===== config.mk =====
export PLATFORM = ihp-sg13g2
export DESIGN_NAME = startup_cmd_executor
export DESIGN_NICKNAME = d
export VERILOG_FILES = /design/src/rtl/startup_cmd_executor.sv
export SDC_FILE = /design/constraint.sdc
export NUM_CORES = 1
export LEC_CHECK = 0
export BUFFER_PORTS_ARGS = -buffer_cell sg13g2_buf_1
export CORE_AREA = 18 18 81 84
export CTS_BUF_LIST = sg13g2_buf_16
export CTS_CLUSTER_SIZE = 8
export DETAILED_ROUTE_END_ITERATION = 6
export DIE_AREA = 0 0 99 102
export PLACE_DENSITY = 0.6
export SLEW_MARGIN = 15
export SYNTH_ARGS = -nofsm -noshare
export SYNTH_HDL_FRONTEND = slang
export SYNTH_SLANG_ARGS = --single-unit

===== constraint.sdc =====
create_clock -name clk -period 1.1 [get_ports clk]
set_input_delay 0.11 -clock clk [delete_from_list [all_inputs] [get_ports clk]]
set_output_delay 0.11 -clock clk [all_outputs]
set_load 0.02 [all_outputs]

===== src/rtl/startup_cmd_executor.sv =====
// startup_cmd_executor
//   Executes startup commands from the configuration controller. Each command
//   burst on valid_a/data_a is decoded on its first beat (8'h52 BIST, 8'h53
//   CONFIG, 8'h54 LOAD). The matching *_run strobe is then held for the
//   configured number of cycles, and a sticky *_done flag is raised at the end.
//
// Ports
//   clk          system clock, all logic on posedge
//   rst_n        asynchronous active-low reset
//   valid_a      command byte valid (a command is >=1 contiguous beats)
//   data_a       command byte
//   bist_done    sticky: last BIST finished
//   config_done  sticky: last CONFIG finished
//   load_done    sticky: last LOAD finished
//   bist_run     high while a BIST op executes
//   cfg_run      high while a CONFIG op executes
//   load_run     high while a LOAD op executes
//   busy         an op is executing
//   cmd_error    one-cycle pulse: bad opcode, or new command while busy
//
// state  | meaning
// -------+------------------------------------------
// IDLE   | waiting for the first beat of a command
// BIST   | bist_run asserted, counting down
// CONFIG | cfg_run asserted, counting down
// LOAD   | load_run asserted, counting down

module startup_cmd_executor #(
    parameter int BIST_CYCLES   = 16,
    parameter int CONFIG_CYCLES = 8,
    parameter int LOAD_CYCLES   = 4
) (
    input  logic       clk,
    input  logic       rst_n,
    input  logic       valid_a,
    input  logic [7:0] data_a,
    output logic       bist_done,
    output logic       config_done,
    output logic       load_done,
    output logic       bist_run,
    output logic       cfg_run,
    output logic       load_run,
    output logic       busy,
    output logic       cmd_error
);

    localparam int MAX_BC = (BIST_CYCLES > CONFIG_CYCLES) ? BIST_CYCLES : CONFIG_CYCLES;
    localparam int MAX_C  = (MAX_BC > LOAD_CYCLES) ? MAX_BC : LOAD_CYCLES;
    localparam int CNT_W  = $clog2(MAX_C + 1);

    localparam logic [CNT_W-1:0] BIST_START   = CNT_W'(BIST_CYCLES - 1);
    localparam logic [CNT_W-1:0] CONFIG_START = CNT_W'(CONFIG_CYCLES - 1);
    localparam logic [CNT_W-1:0] LOAD_START   = CNT_W'(LOAD_CYCLES - 1);

    localparam logic [7:0] OP_BIST   = 8'h52;
    localparam logic [7:0] OP_CONFIG = 8'h53;
    localparam logic [7:0] OP_LOAD   = 8'h54;

    typedef enum logic [1:0] {
        S_IDLE,
        S_BIST,
        S_CONFIG,
        S_LOAD
    } state_t;

    state_t           state, state_nx;
    logic [CNT_W-1:0] cnt, cnt_nx;
    logic             valid_q;
    logic             first_beat;
    logic             bist_done_nx, config_done_nx, load_done_nx;
    logic             cmd_error_nx;

    // Only the rising edge of valid_a starts a command; trailing beats of the
    // same burst are ignored whatever their data.
    assign first_beat = valid_a & ~valid_q;

    always_ff @(posedge clk or negedge rst_n) begin
        if (!rst_n) begin
            state       <= S_IDLE;
            cnt         <= '0;
            valid_q     <= 1'b0;
            bist_done   <= 1'b0;
            config_done <= 1'b0;
            load_done   <= 1'b0;
            cmd_error   <= 1'b0;
        end else begin
            state       <= state_nx;
            cnt         <= cnt_nx;
            valid_q     <= valid_a;
            bist_done   <= bist_done_nx;
            config_done <= config_done_nx;
            load_done   <= load_done_nx;
            cmd_error   <= cmd_error_nx;
        end
    end

    always_comb begin
        state_nx       = state;
        cnt_nx         = cnt;
        bist_done_nx   = bist_done;
        config_done_nx = config_done;
        load_done_nx   = load_done;
        cmd_error_nx   = 1'b0;

        if (state == S_IDLE) begin
            if (first_beat) begin
                if (data_a == OP_BIST || data_a == OP_CONFIG || data_a == OP_LOAD) begin
                    bist_done_nx   = 1'b0;
                    config_done_nx = 1'b0;
                    load_done_nx   = 1'b0;
                end
                case (data_a)
                    OP_BIST: begin
                        state_nx = S_BIST;
                        cnt_nx   = BIST_START;
                    end
                    OP_CONFIG: begin
                        state_nx = S_CONFIG;
                        cnt_nx   = CONFIG_START;
                    end
                    OP_LOAD: begin
                        state_nx = S_LOAD;
                        cnt_nx   = LOAD_START;
                    end
                    default: cmd_error_nx = 1'b1;
                endcase
            end
        end else begin
            // A command arriving on the completing cycle is still rejected;
            // the sender is expected to wait for done.
            if (first_beat) begin
                cmd_error_nx = 1'b1;
            end
            if (cnt == '0) begin
                state_nx = S_IDLE;
                case (state)
                    S_BIST:   bist_done_nx   = 1'b1;
                    S_CONFIG: config_done_nx = 1'b1;
                    S_LOAD:   load_done_nx   = 1'b1;
                    default:  ;
                endcase
            end else begin
                cnt_nx = cnt - CNT_W'(1);
            end
        end
    end

    assign bist_run = (state == S_BIST);
    assign cfg_run  = (state == S_CONFIG);
    assign load_run = (state == S_LOAD);
    assign busy     = (state != S_IDLE);

endmodule


== Yosys cells after proc, flatten, opt, wreduce, memory -nomap -nowiden ==
Index checks and enable logic that the tools add are counted.
Word-level totals
  bits in registers: 12
  bits of input ports: 11
  logic and storage cells: 58
Cells by class
  reductions and logical operators: 15
  $add $sub $neg: 1
  bitwise gates (word level): 2
  multiplexer cells: 23
  eq/ne operators: 10
Operator list (count)
  == test 8 x 7 -> 1 bit (second input constant): 3
  two-way mux 1 bit: 15
  two-way mux 5 bit: 3
  one-hot mux 5 bit (3 select lines): 1
  AND reduction 4 bit: 3
  nonzero test 2 bit: 5
  two-way mux 2 bit: 3
  one-hot mux 2 bit (3 select lines): 1
  AND reduction 3 bit: 2
  logical NOT 5 bit: 1
  subtractor 5 x 1 -> 5 bit (second input constant): 1
  == test 2 bit (second input constant): 2
  inequality test 2 bit (second input constant): 2
  inequality test 4 x 1 -> 1 bit (second input constant): 1
  OR reduction 3 bit: 1
  == test 2 x 1 -> 1 bit (second input constant): 1
  logical NOT 2 bit: 1
  logical OR 1 bit: 2
  inequality test 2 x 1 -> 1 bit (second input constant): 1
  bitwise AND 1 bit: 1
  inverter 1 bit: 1

== Longest topological paths before layout ==
Gate-level depths: netlist (run 1).
  depth after elaboration: 6
  gate-level depth with buffers: 6
  depth with buffers taken out: 5

== Least setup slack after synthesis (run 1) ==
OpenSTA, ideal clock, no wires.
  kind: register to register
  start point: reg state[1]
  end point: reg cnt[3]
  library setup time: 0.130 ns
  setup slack: -0.027 ns
  stages on the path, launching flop included: 7
  data required time: 0.970 ns
  period minus slack after synthesis: 1.127 ns
  path buffers: 1
  arrival: 0.998 ns
  cells stage by stage: dfrbpq_1 nor2_2 inv_1 nor4_2 buf_8 mux2_1 nor3_1
Between the ends
  cells in the longest elaborated chain, start to end: 3
  elaborated cells between the ends (all ways): 6
RTL lines
  start, declared: RTL line 66  | state_t state, state_nx;
  start signal, assigned: RTL line 87  | state <= state_nx;
  logical NOT 2 bit (*): RTL line 105  | if (state == S_IDLE) begin
  inequality test 4 x 1 -> 1 bit (no source line) / inequality test 2 bit (equally long branches)
  AND reduction 3 bit (no source line)
  end signal, assigned: RTL line 88  | cnt <= cnt_nx;
  end, declared: RTL line 67  | logic [CNT_W-1:0] cnt, cnt_nx;
Every way passes the cells marked *; elsewhere a longest branch is shown, timed or not.
A chain may end at the register's enable or synchronous reset.

== Final worst setup path (run 1) ==
  start point: reg state[0]
  end point: reg cnt[2]
The elaborated chain is that of the path after synthesis.

==> impl_metrics.py, run 1 <==
metrics = {
    "grt": {
        "grt_first_pass_wirelength_um": 3500,
        "grt_use_total_pct": 3.19,
        "grt_pass1_vias": 600,
        "antenna_found_initial": 0,
        "overflow": 0,
        "grt_start_max_net_pins": 9,
    },
    "die": {
        "nWellTaps": 0,
        "placementRows": 17,
        "die_y_um": 102,
        "boundaryPins": 19,
        "chipWidth_um": 99,
        "floorplan.die_area_mm2": 0.0101,
        "initial_core_util_pct": 27.6,
        "coreArea_mm2": 0.00401,
    },
    "layout": {
        "drive_gt1_share_pct": 9.47,
        "final_core_util_pct": 35.2,
        "syn_to_final_growth_pct": 27.8,
        "fin_cells": 95,
        "diodes": 0,
        "n_fill_cell": 267,
        "nets": 108,
        "fin_area_mm2": 0.00141,
    },
    "run_status": {
        "outcome": "completed",
    },
    "hold_path": {
        "hp-class": "primary input to register",
        "min_path_cells": 1,
        "min_from": "valid_a",
        "whs_endpoint": "valid_q$_DFF_PN0_",
    },
    "worst_setup_path": {
        "cp_slowest_cell": "nor4_2",
        "crit_buf_inv": 2,
        "worstPathCellList": "nor2_2 -> inv_2 -> nor4_2 -> buf_2 -> nor3_1 -> a21o_1",
        "crit_required_ns": 1.10,
        "timing.reg2reg.setup_slack_ns": 0.07,
        "timing_worst_setup_path_type": "register to register",
        "r2r_cells": 6,
        "end_kind": "register",
        "critPathArrivalTime_ns": 1.03,
        "critPathMaxStageDelay_ns": 0.22,
        "worstSetupStartpointType": "register",
        "r2r-end": "cnt[2]$_DFFE_PN0P_",
        "r2r-start": "state[0]$_DFFE_PN0P_",
        "worstPathMaxFanout": 8,
        "crit_family": "simple AND/OR/NAND/NOR gates",
    },
    "synthesis": {
        "synth_area_per_cell_um2": 16.5,
        "synth_top_area_cell": "dfrbpq_1",
        "syn-num-nets": 78,
        "synthCells": 67,
        "synth_cell_types": 19,
        "syn_area_mm2": 0.00110,
        "synth_area_leaders": "dfrbpq_1, a21oi_1, nor3_1, nor2_1, o21ai_1",
        "synth.top_cell.area_share_pct": 53.2,
        "ys_warn_count": 1,
        "synth_seq_cells": 12,
        "yosysSeqAreaShare_pct": 53.2,
    },
    "drt": {
        "drt-vias-per-instance": 5.48,
        "dr.first_iter.drc_count": 38,
        "wirelength_um": 2050,
        "wl_per_cell_um": 21.6,
        "vias": 521,
        "drt-pass1-iter-count": 4,
        "drc_errors": 0,
        "detail-route-antenna-nets": 0,
    },
    "sta": {
        "setup_viol": 0,
        "period_share_pct": 93.2,
        "tns_ns": 0,
        "hold_violations": 0,
        "drv_fanout": 0,
        "finalCriticalPeriod_ns": 1.03,
        "finClkSkew_ns": 0.000499,
        "hold-worst-slack_ns": 0.0873,
        "slew_headroom_pct": 91.4,
        "drv_slew": 0,
        "worst_pin_slew_ns": 0.215,
        "fmax_mhz": 975,
    },
    "clock_network": {
        "cts_tree": "done",
        "clk_path_buf_depth": 2,
        "cts_hold_buf": 0,
        "clkTransAtPathRegs_ns": 0.02,
        "postCtsSetupRepairBufs": 0,
        "htreeDepth": 1,
        "clock_latency_ns": 0.12,
        "cts.sinks": 12,
        "cts-root-buf": "buf_16",
        "cts_buffers": 3,
    },
    "placement": {
        "dpl.cell_count": 92,
        "portBuffers": 18,
        "finalWeightedCongestion": 0.563,
        "place_area_mm2": 0.00127,
        "hpwl_um": 1630,
    },
    "power_and_ir_drop": {
        "p_int_mw": 1.20,
        "ir_drop_mv": 2.30,
        "comb_power_share_pct": 16.6,
        "pwr-share-seq_pct": 48.9,
        "p_sw_uw": 311,
        "leakage_nw": 169,
        "swShare_pct": 20.6,
        "cellPowerDensity_mw_per_mm2": 1070,
        "p_clk_share_pct": 34.5,
    },
    "flow_run": {
        "cap_violations": 0,
    },
}
==> logic make-up after synthesis <==
| family | Yosys count | share of synthesized area [%] |
|---|---|---|
| AND/OR/NAND/NOR | 32 | 26.1 |
| flip-flops | 12 | 53.2 |
| AO/OA/AOI/OAI | 13 | 11.0 |
| buffers and inverters | 7 | 5.09 |
| XOR/XNOR | 1 | 1.31 |
| multiplexers | 2 | 3.28 |
==> cell usage in the layout, fill, tap and decap left out, types with 3 or more instances in the layout <==
cell type,instances
a21oi_1,7
o21ai_1,5
inv_1,5
nor3_1,7
nor2_1,8
buf_16,3
buf_1,24
nor2b_1,3
nand2_1,5
dfrbpq_1,12
==> worst register-to-register path: cells and delay by family (launching register included) <==
kind / cells / stage delay [ns]
AO/OA/AOI/OAI: 1 / 0.10
flip-flops: 1 / 0.20
buffers and inverters: 2 / 0.23
AND/OR/NAND/NOR: 3 / 0.37
==> worst max path at each step <==
| stage | end | cells after the start | slack (ns) | start |
|---|---|---|---|---|
| floorplan | cnt[3]$_DFFE_PN0P_ | 6 | 0.02 | state[1]$_DFFE_PN0P_ |
| global placement | cnt[2]$_DFFE_PN0P_ | 7 | 0.05 | data_a[1] |
| detailed placement | cnt[2]$_DFFE_PN0P_ | 7 | 0.009 | data_a[5] |
| CTS | cnt[2]$_DFFE_PN0P_ | 6 | 0.03 | state[0]$_DFFE_PN0P_ |
| global route | state[0]$_DFFE_PN0P_ | 6 | -0.003 | state[0]$_DFFE_PN0P_ |
| finish | cnt[2]$_DFFE_PN0P_ | 6 | 0.07 | state[0]$_DFFE_PN0P_ |
==> metal layers <==
metal	track usage [%]	wire, µm	vias to the layer above
Metal1	-	-	290
Metal2	6.96	961	227
Metal3	5.87	1080	4
Metal4	0	13	0
Metal5	0	0	-
==> cell type report <==
class | instances | area (µm²) | area share, %
repair buffers | 26 | 192 | 13.6
clock buffers | 3 | 136 | 9.64
multi-input cells | 48 | 461 | 32.6
flip-flops and latches | 12 | 588 | 41.6
inverters | 6 | 34.5 | 2.44
==> per-stage QoR <==
stage / setup slack, ns / power [mW]
after floorplan: 0.0243 / 0.901
after global placement: 0.0491 / 0.993
after detailed placement: 0.00876 / 0.992
after CTS: 0.0312 / 1.52
after global routing: -0.00320 / 1.58
final: 0.0746 / 1.51
==> flip-flops by register name, summed over array words and instances, names as in the netlist <==
signal       flops
state            2
cmd_error        1
load_done        1
bist_done        1
cnt              5
config_done      1
valid_q          1
==> what timing repair did <==
item                       CTS  global route
hold endpoints to repair     0             0
setup endpoints to repair    0             5
resized for setup            0             1
==> power groups by stage <==
stage	Clock [mW]	Combinational (mW)	Sequential, mW
floorplan	0	0.162	0.740
global placement	0	0.252	0.741
detailed placement	0	0.251	0.741
CTS	0.529	0.254	0.739
global route	0.547	0.284	0.749
finish	0.521	0.251	0.739
==> Yosys cell counts <==
| library cell | instances |
|---|---|
| dfrbpq_1 | 12 |
| nor2_1 | 8 |
| a21oi_1 | 7 |
| nor3_1 | 7 |
| inv_1 | 6 |
| nand2_1 | 5 |
| o21ai_1 | 5 |
| nor2b_1 | 3 |
| and2_1 | 2 |
| mux2_1 | 2 |
| nor2_2 | 2 |
| a21o_1 | 1 |
| and3_1 | 1 |
| buf_8 | 1 |
| nand2b_1 | 1 |
| nand4_1 | 1 |
| nor4_2 | 1 |
| or2_1 | 1 |
| xor2_1 | 1 |
No activity file was read; power rests on OpenSTA's default activity.
==> run 2: changes to the inputs <==
Settings changed: CTS_BUF_LIST sg13g2_buf_16 to unset.
==> impl_metrics.py, run 2 (synthesis gave the netlist of run 1 again) <==
metrics = {
    "worst_setup_path": {
        "worstSetupStartpointType": "register",
        "end_kind": "register",
        "worstPathMaxFanout": 8,
        "crit_required_ns": 1.16,
        "timing_worst_setup_path_type": "register to register",
        "crit_buf_inv": 2,
        "critPathArrivalTime_ns": 1.08,
        "critPathMaxStageDelay_ns": 0.22,
        "cp_slowest_cell": "dfrbpq_1",
        "worstPathCellList": "nor2_2 -> inv_2 -> nor4_2 -> buf_2 -> nor3_1 -> a21o_1",
        "crit_family": "simple AND/OR/NAND/NOR gates",
    },
    "power_and_ir_drop": {
        "cellPowerDensity_mw_per_mm2": 861,
        "swShare_pct": 24.1,
        "ir_drop_mv": 3.01,
        "comb_power_share_pct": 22.3,
        "leakage_nw": 172,
        "p_sw_uw": 271,
        "p_int_uw": 850,
        "p_clk_share_pct": 12.6,
        "pwr-share-seq_pct": 65.1,
    },
    "layout": {
        "diodes": 0,
        "reg_top3": "cnt x5, state x2",
        "top_register": "cnt",
        "final_cell_mix": "buf_1, dfrbpq_1, nor2_1, a21oi_1, nor3_1",
        "n_fill_cell": 273,
        "final_common_cell": "buf_1",
        "drive_gt1_share_pct": 9.47,
        "syn_to_final_growth_pct": 17.9,
        "multi_input_area_um2": 461,
        "largest_register_ffs": 5,
        "register_area_um2": 588,
        "nets": 108,
        "final_core_util_pct": 32.5,
    },
    "clock_network": {
        "postCtsSetupRepairBufs": 0,
        "cts-root-buf": "buf_2",
        "clk_path_buf_depth": 2,
        "cts_hold_buf": 0,
        "htreeDepth": 1,
        "clock_latency_ns": 0.17,
        "cts.sinks": 12,
        "cts_resized": 0,
        "clkTransAtPathRegs_ns": 0.07,
        "cts_buffers": 3,
        "cts_tree": "done",
    },
    "sta": {
        "fmax_mhz": 984,
        "tns_ns": 0,
        "worst_pin_slew_ns": 0.215,
        "setup_slack_ns": 0.0836,
        "finClkSkew_ns": 0.00377,
        "slew_headroom_pct": 91.4,
        "period_share_pct": 92.4,
        "finalCriticalPeriod_ns": 1.02,
        "hold-worst-slack_ns": 0.0307,
        "drv_fanout": 0,
        "drv_slew": 0,
        "setup_viol": 0,
        "hold_violations": 0,
    },
    "drt": {
        "drt-vias-per-instance": 5.49,
        "wirelength_um": 2000,
        "vias": 522,
        "dr.first_iter.drc_count": 40,
        "detail-route-antenna-nets": 0,
        "drt-pass1-iter-count": 4,
        "drc_errors": 0,
        "wl_per_cell_um": 21.1,
    },
    "grt": {
        "grt_first_pass_wirelength_um": 3410,
        "antenna_found_initial": 0,
        "grt_pass1_vias": 594,
        "grt_start_max_net_pins": 9,
        "overflow": 0,
        "grt_use_total_pct": 3.09,
    },
    "placement": {
        "finalWeightedCongestion": 0.563,
        "hpwl_um": 1630,
        "dp_worst_setup_slack_ns": 0.00876,
        "portBuffers": 18,
    },
    "run_status": {
        "outcome": "completed",
    },
    "die": {
        "die_y_um": 102,
        "nWellTaps": 0,
        "chipWidth_um": 99,
        "boundaryPins": 19,
        "floorplan.die_area_mm2": 0.0101,
        "coreArea_mm2": 0.00401,
        "placementRows": 17,
        "initial_core_util_pct": 27.6,
    },
    "flow_run": {
        "cap_violations": 0,
    },
    "hold_path": {
        "hp-class": "primary input to register",
    },
}
==> run 2: cell count changes in the layout (fill, tap and decap cells not counted) <==
cell / delta
buf_16: -3
buf_2: +3
==> run 2: cell type report <==
class | count | area share, %
Multi-Input combinational cell | 48 | 35.4
Sequential cell | 12 | 45.1
Inverter | 6 | 2.65
Timing Repair Buffer | 26 | 14.8
Clock buffer | 3 | 2.09
==> run 2: metrics by stage <==
step | std cells | total power, mW | instance area [µm²]
floorplan | 67 | 0.901 | 1110
global placement | 92 | 0.993 | 1270
detailed placement | 92 | 0.992 | 1270
CTS | 95 | 1.13 | 1300
global route | 95 | 1.19 | 1300
finish | 95 | 1.12 | 1300
==> run 2: path summary, 6_finish.rpt <==
kind | from | to | slack [ns] | depth (start not counted)
min in group asynchronous | rst_n | valid_q$_DFF_PN0_ | 0.23 | 1
max | state[0]$_DFFE_PN0P_ | cnt[2]$_DFFE_PN0P_ | 0.08 | 6
max in group asynchronous | rst_n | state[1]$_DFFE_PN0P_ | 0.67 | 2
min reg2reg | config_done$_DFFE_PN0P_ | config_done$_DFFE_PN0P_ | 0.29 | 2
min | valid_a | valid_q$_DFF_PN0_ | 0.03 | 1
max reg2reg | state[0]$_DFFE_PN0P_ | cnt[2]$_DFFE_PN0P_ | 0.08 | 6
==> run 2: per-layer routing <==
layer	track usage [%]	wire, µm	part of all wire (%)	up-vias
Metal2	6.49	886	44	227
Metal4	0	23	1.1	0
Metal1	-	-	-	289
Metal5	0	0	0	-
Metal3	5.87	1090	55	6
==> run 2: power by group through the flow <==
stage / registers, mW / clock network (mW) / logic (mW)
global placement: 0.741 / 0 / 0.252
detailed placement: 0.741 / 0 / 0.251
finish: 0.730 / 0.141 / 0.250
floorplan: 0.740 / 0 / 0.162
global route: 0.738 / 0.167 / 0.283
CTS: 0.730 / 0.150 / 0.253
==> run 3: changes to the inputs <==
Settings changed: MAX_ROUTING_LAYER set to Metal4.
==> impl_metrics.py, run 3 (synthesis gave the netlist of run 1 again) <==
metrics = {
    "run_status": {
        "outcome": "completed",
    },
    "layout": {
        "fin_cells": 95,
        "final_cell_mix": "buf_1, dfrbpq_1, nor2_1, a21oi_1, nor3_1",
        "reg_top3": "cnt x5, state x2",
        "top_register": "cnt",
        "final_core_util_pct": 32.5,
        "fin_area_mm2": 0.00130,
        "drive_gt1_share_pct": 9.47,
        "largest_register_ffs": 5,
        "syn_to_final_growth_pct": 17.9,
        "diodes": 0,
        "nets": 108,
        "multi_input_area_um2": 461,
        "n_fill_cell": 273,
        "register_area_um2": 588,
        "final_common_cell": "buf_1",
    },
    "sta": {
        "finalCriticalPeriod_ns": 1.03,
        "worst_pin_slew_ns": 0.227,
        "hold-worst-slack_ns": 0.0307,
        "fmax_mhz": 971,
        "hold_violations": 0,
        "tns_ns": 0,
        "setup_slack_ns": 0.0697,
        "drv_fanout": 0,
        "slew_headroom_pct": 91.0,
        "drv_slew": 0,
        "finClkSkew_ns": 0.00379,
        "period_share_pct": 93.7,
        "setup_viol": 0,
    },
    "worst_setup_path": {
        "timing.reg2reg.setup_slack_ns": 0.07,
        "crit_required_ns": 1.14,
        "timing_worst_setup_path_type": "register to register",
        "r2r_cells": 6,
        "end_kind": "register",
        "worstSetupStartpointType": "register",
        "r2r-start": "state[0]$_DFFE_PN0P_",
        "critPathArrivalTime_ns": 1.07,
        "worstPathMaxFanout": 8,
        "setup.worst_path.start": "state[0]$_DFFE_PN0P_",
    },
    "hold_path": {
        "hp-class": "primary input to register",
        "min_from": "valid_a",
        "min_path_cells": 1,
    },
    "die": {
        "nWellTaps": 0,
        "coreArea_mm2": 0.00401,
        "placementRows": 17,
        "die_y_um": 102,
        "boundaryPins": 19,
        "initial_core_util_pct": 27.6,
        "floorplan.die_area_mm2": 0.0101,
        "chipWidth_um": 99,
    },
    "clock_network": {
        "postCtsSetupRepairBufs": 0,
        "cts.sinks": 12,
        "cts_buffers": 3,
        "cts_resized": 0,
        "clk_path_buf_depth": 2,
        "cts-root-buf": "buf_2",
        "htreeDepth": 1,
        "clock_latency_ns": 0.17,
        "clkTransAtPathRegs_ns": 0.07,
        "cts_tree": "done",
        "cts_hold_buf": 0,
    },
    "drt": {
        "drt-vias-per-instance": 5.49,
        "drt-pass1-iter-count": 3,
        "wirelength_um": 2010,
        "detail-route-antenna-nets": 0,
        "vias": 522,
        "dr.first_iter.drc_count": 40,
        "wl_per_cell_um": 21.2,
        "drc_errors": 0,
    },
    "placement": {
        "finalWeightedCongestion": 0.705,
        "hpwl_um": 1630,
        "dpl.cell_count": 92,
        "place_area_mm2": 0.00127,
        "portBuffers": 18,
        "dp_worst_setup_slack_ns": 0.00876,
    },
    "power_and_ir_drop": {
        "pwr-share-seq_pct": 65.1,
        "comb_power_share_pct": 22.3,
        "p_sw_uw": 271,
        "swShare_pct": 24.1,
        "leakage_nw": 172,
        "p_int_uw": 850,
        "p_clk_share_pct": 12.6,
        "ir_drop_mv": 3.01,
        "cellPowerDensity_mw_per_mm2": 861,
        "finalPower_mw": 1.12,
    },
    "flow_run": {
        "cap_violations": 0,
    },
    "grt": {
        "grt_first_pass_wirelength_um": 3420,
        "grt_use_total_pct": 4.28,
        "grt_start_max_net_pins": 9,
        "overflow": 0,
        "antenna_found_initial": 0,
        "grt_pass1_vias": 596,
    },
}
## run 3: cell counts in the layout (fill, tap and decap cells not counted)
Identical to the previous run, type by type.
## run 3: routing by layer
| metal | wire, µm | global-route usage (%) | vias to the layer above |
|---|---|---|---|
| Metal1 | - | - | 289 |
| Metal5 | 0 | - | - |
| Metal4 | 10 | 0 | 0 |
| Metal3 | 1090 | 5.87 | 2 |
| Metal2 | 910 | 6.54 | 231 |
## run 3: worst max-delay path, cell delays in order (launching register included)
cell and delay, ns:
dfrbpq_1 0.22, nor2_2 0.09, inv_2 0.04, nor4_2 0.23, buf_2 0.19, o21ai_1 0.09, o21ai_1 0.05
## run 3: cell type report
cell class,instances,area share (%)
Sequential cell,12,45.1
Timing Repair Buffer,26,14.8
Clock buffer,3,2.09
Inverter,6,2.65
Multi-Input combinational cell,48,35.4
## run 3: path summary, 6_finish.rpt
kind,endpoint
hold / removal,valid_q$_DFF_PN0_
setup reg to reg,state[0]$_DFFE_PN0P_
setup / recovery,state[0]$_DFFE_PN0P_
min in group asynchronous,valid_q$_DFF_PN0_
max in group asynchronous,state[1]$_DFFE_PN0P_
hold reg to reg,config_done$_DFFE_PN0P_
## run 3: power groups by stage
stage	Clock, mW	Sequential, mW	Combinational (mW)
detailed placement	0	0.741	0.251
CTS	0.150	0.730	0.253
finish	0.141	0.730	0.250
floorplan	0	0.740	0.162
global placement	0	0.741	0.252
global route	0.167	0.738	0.283
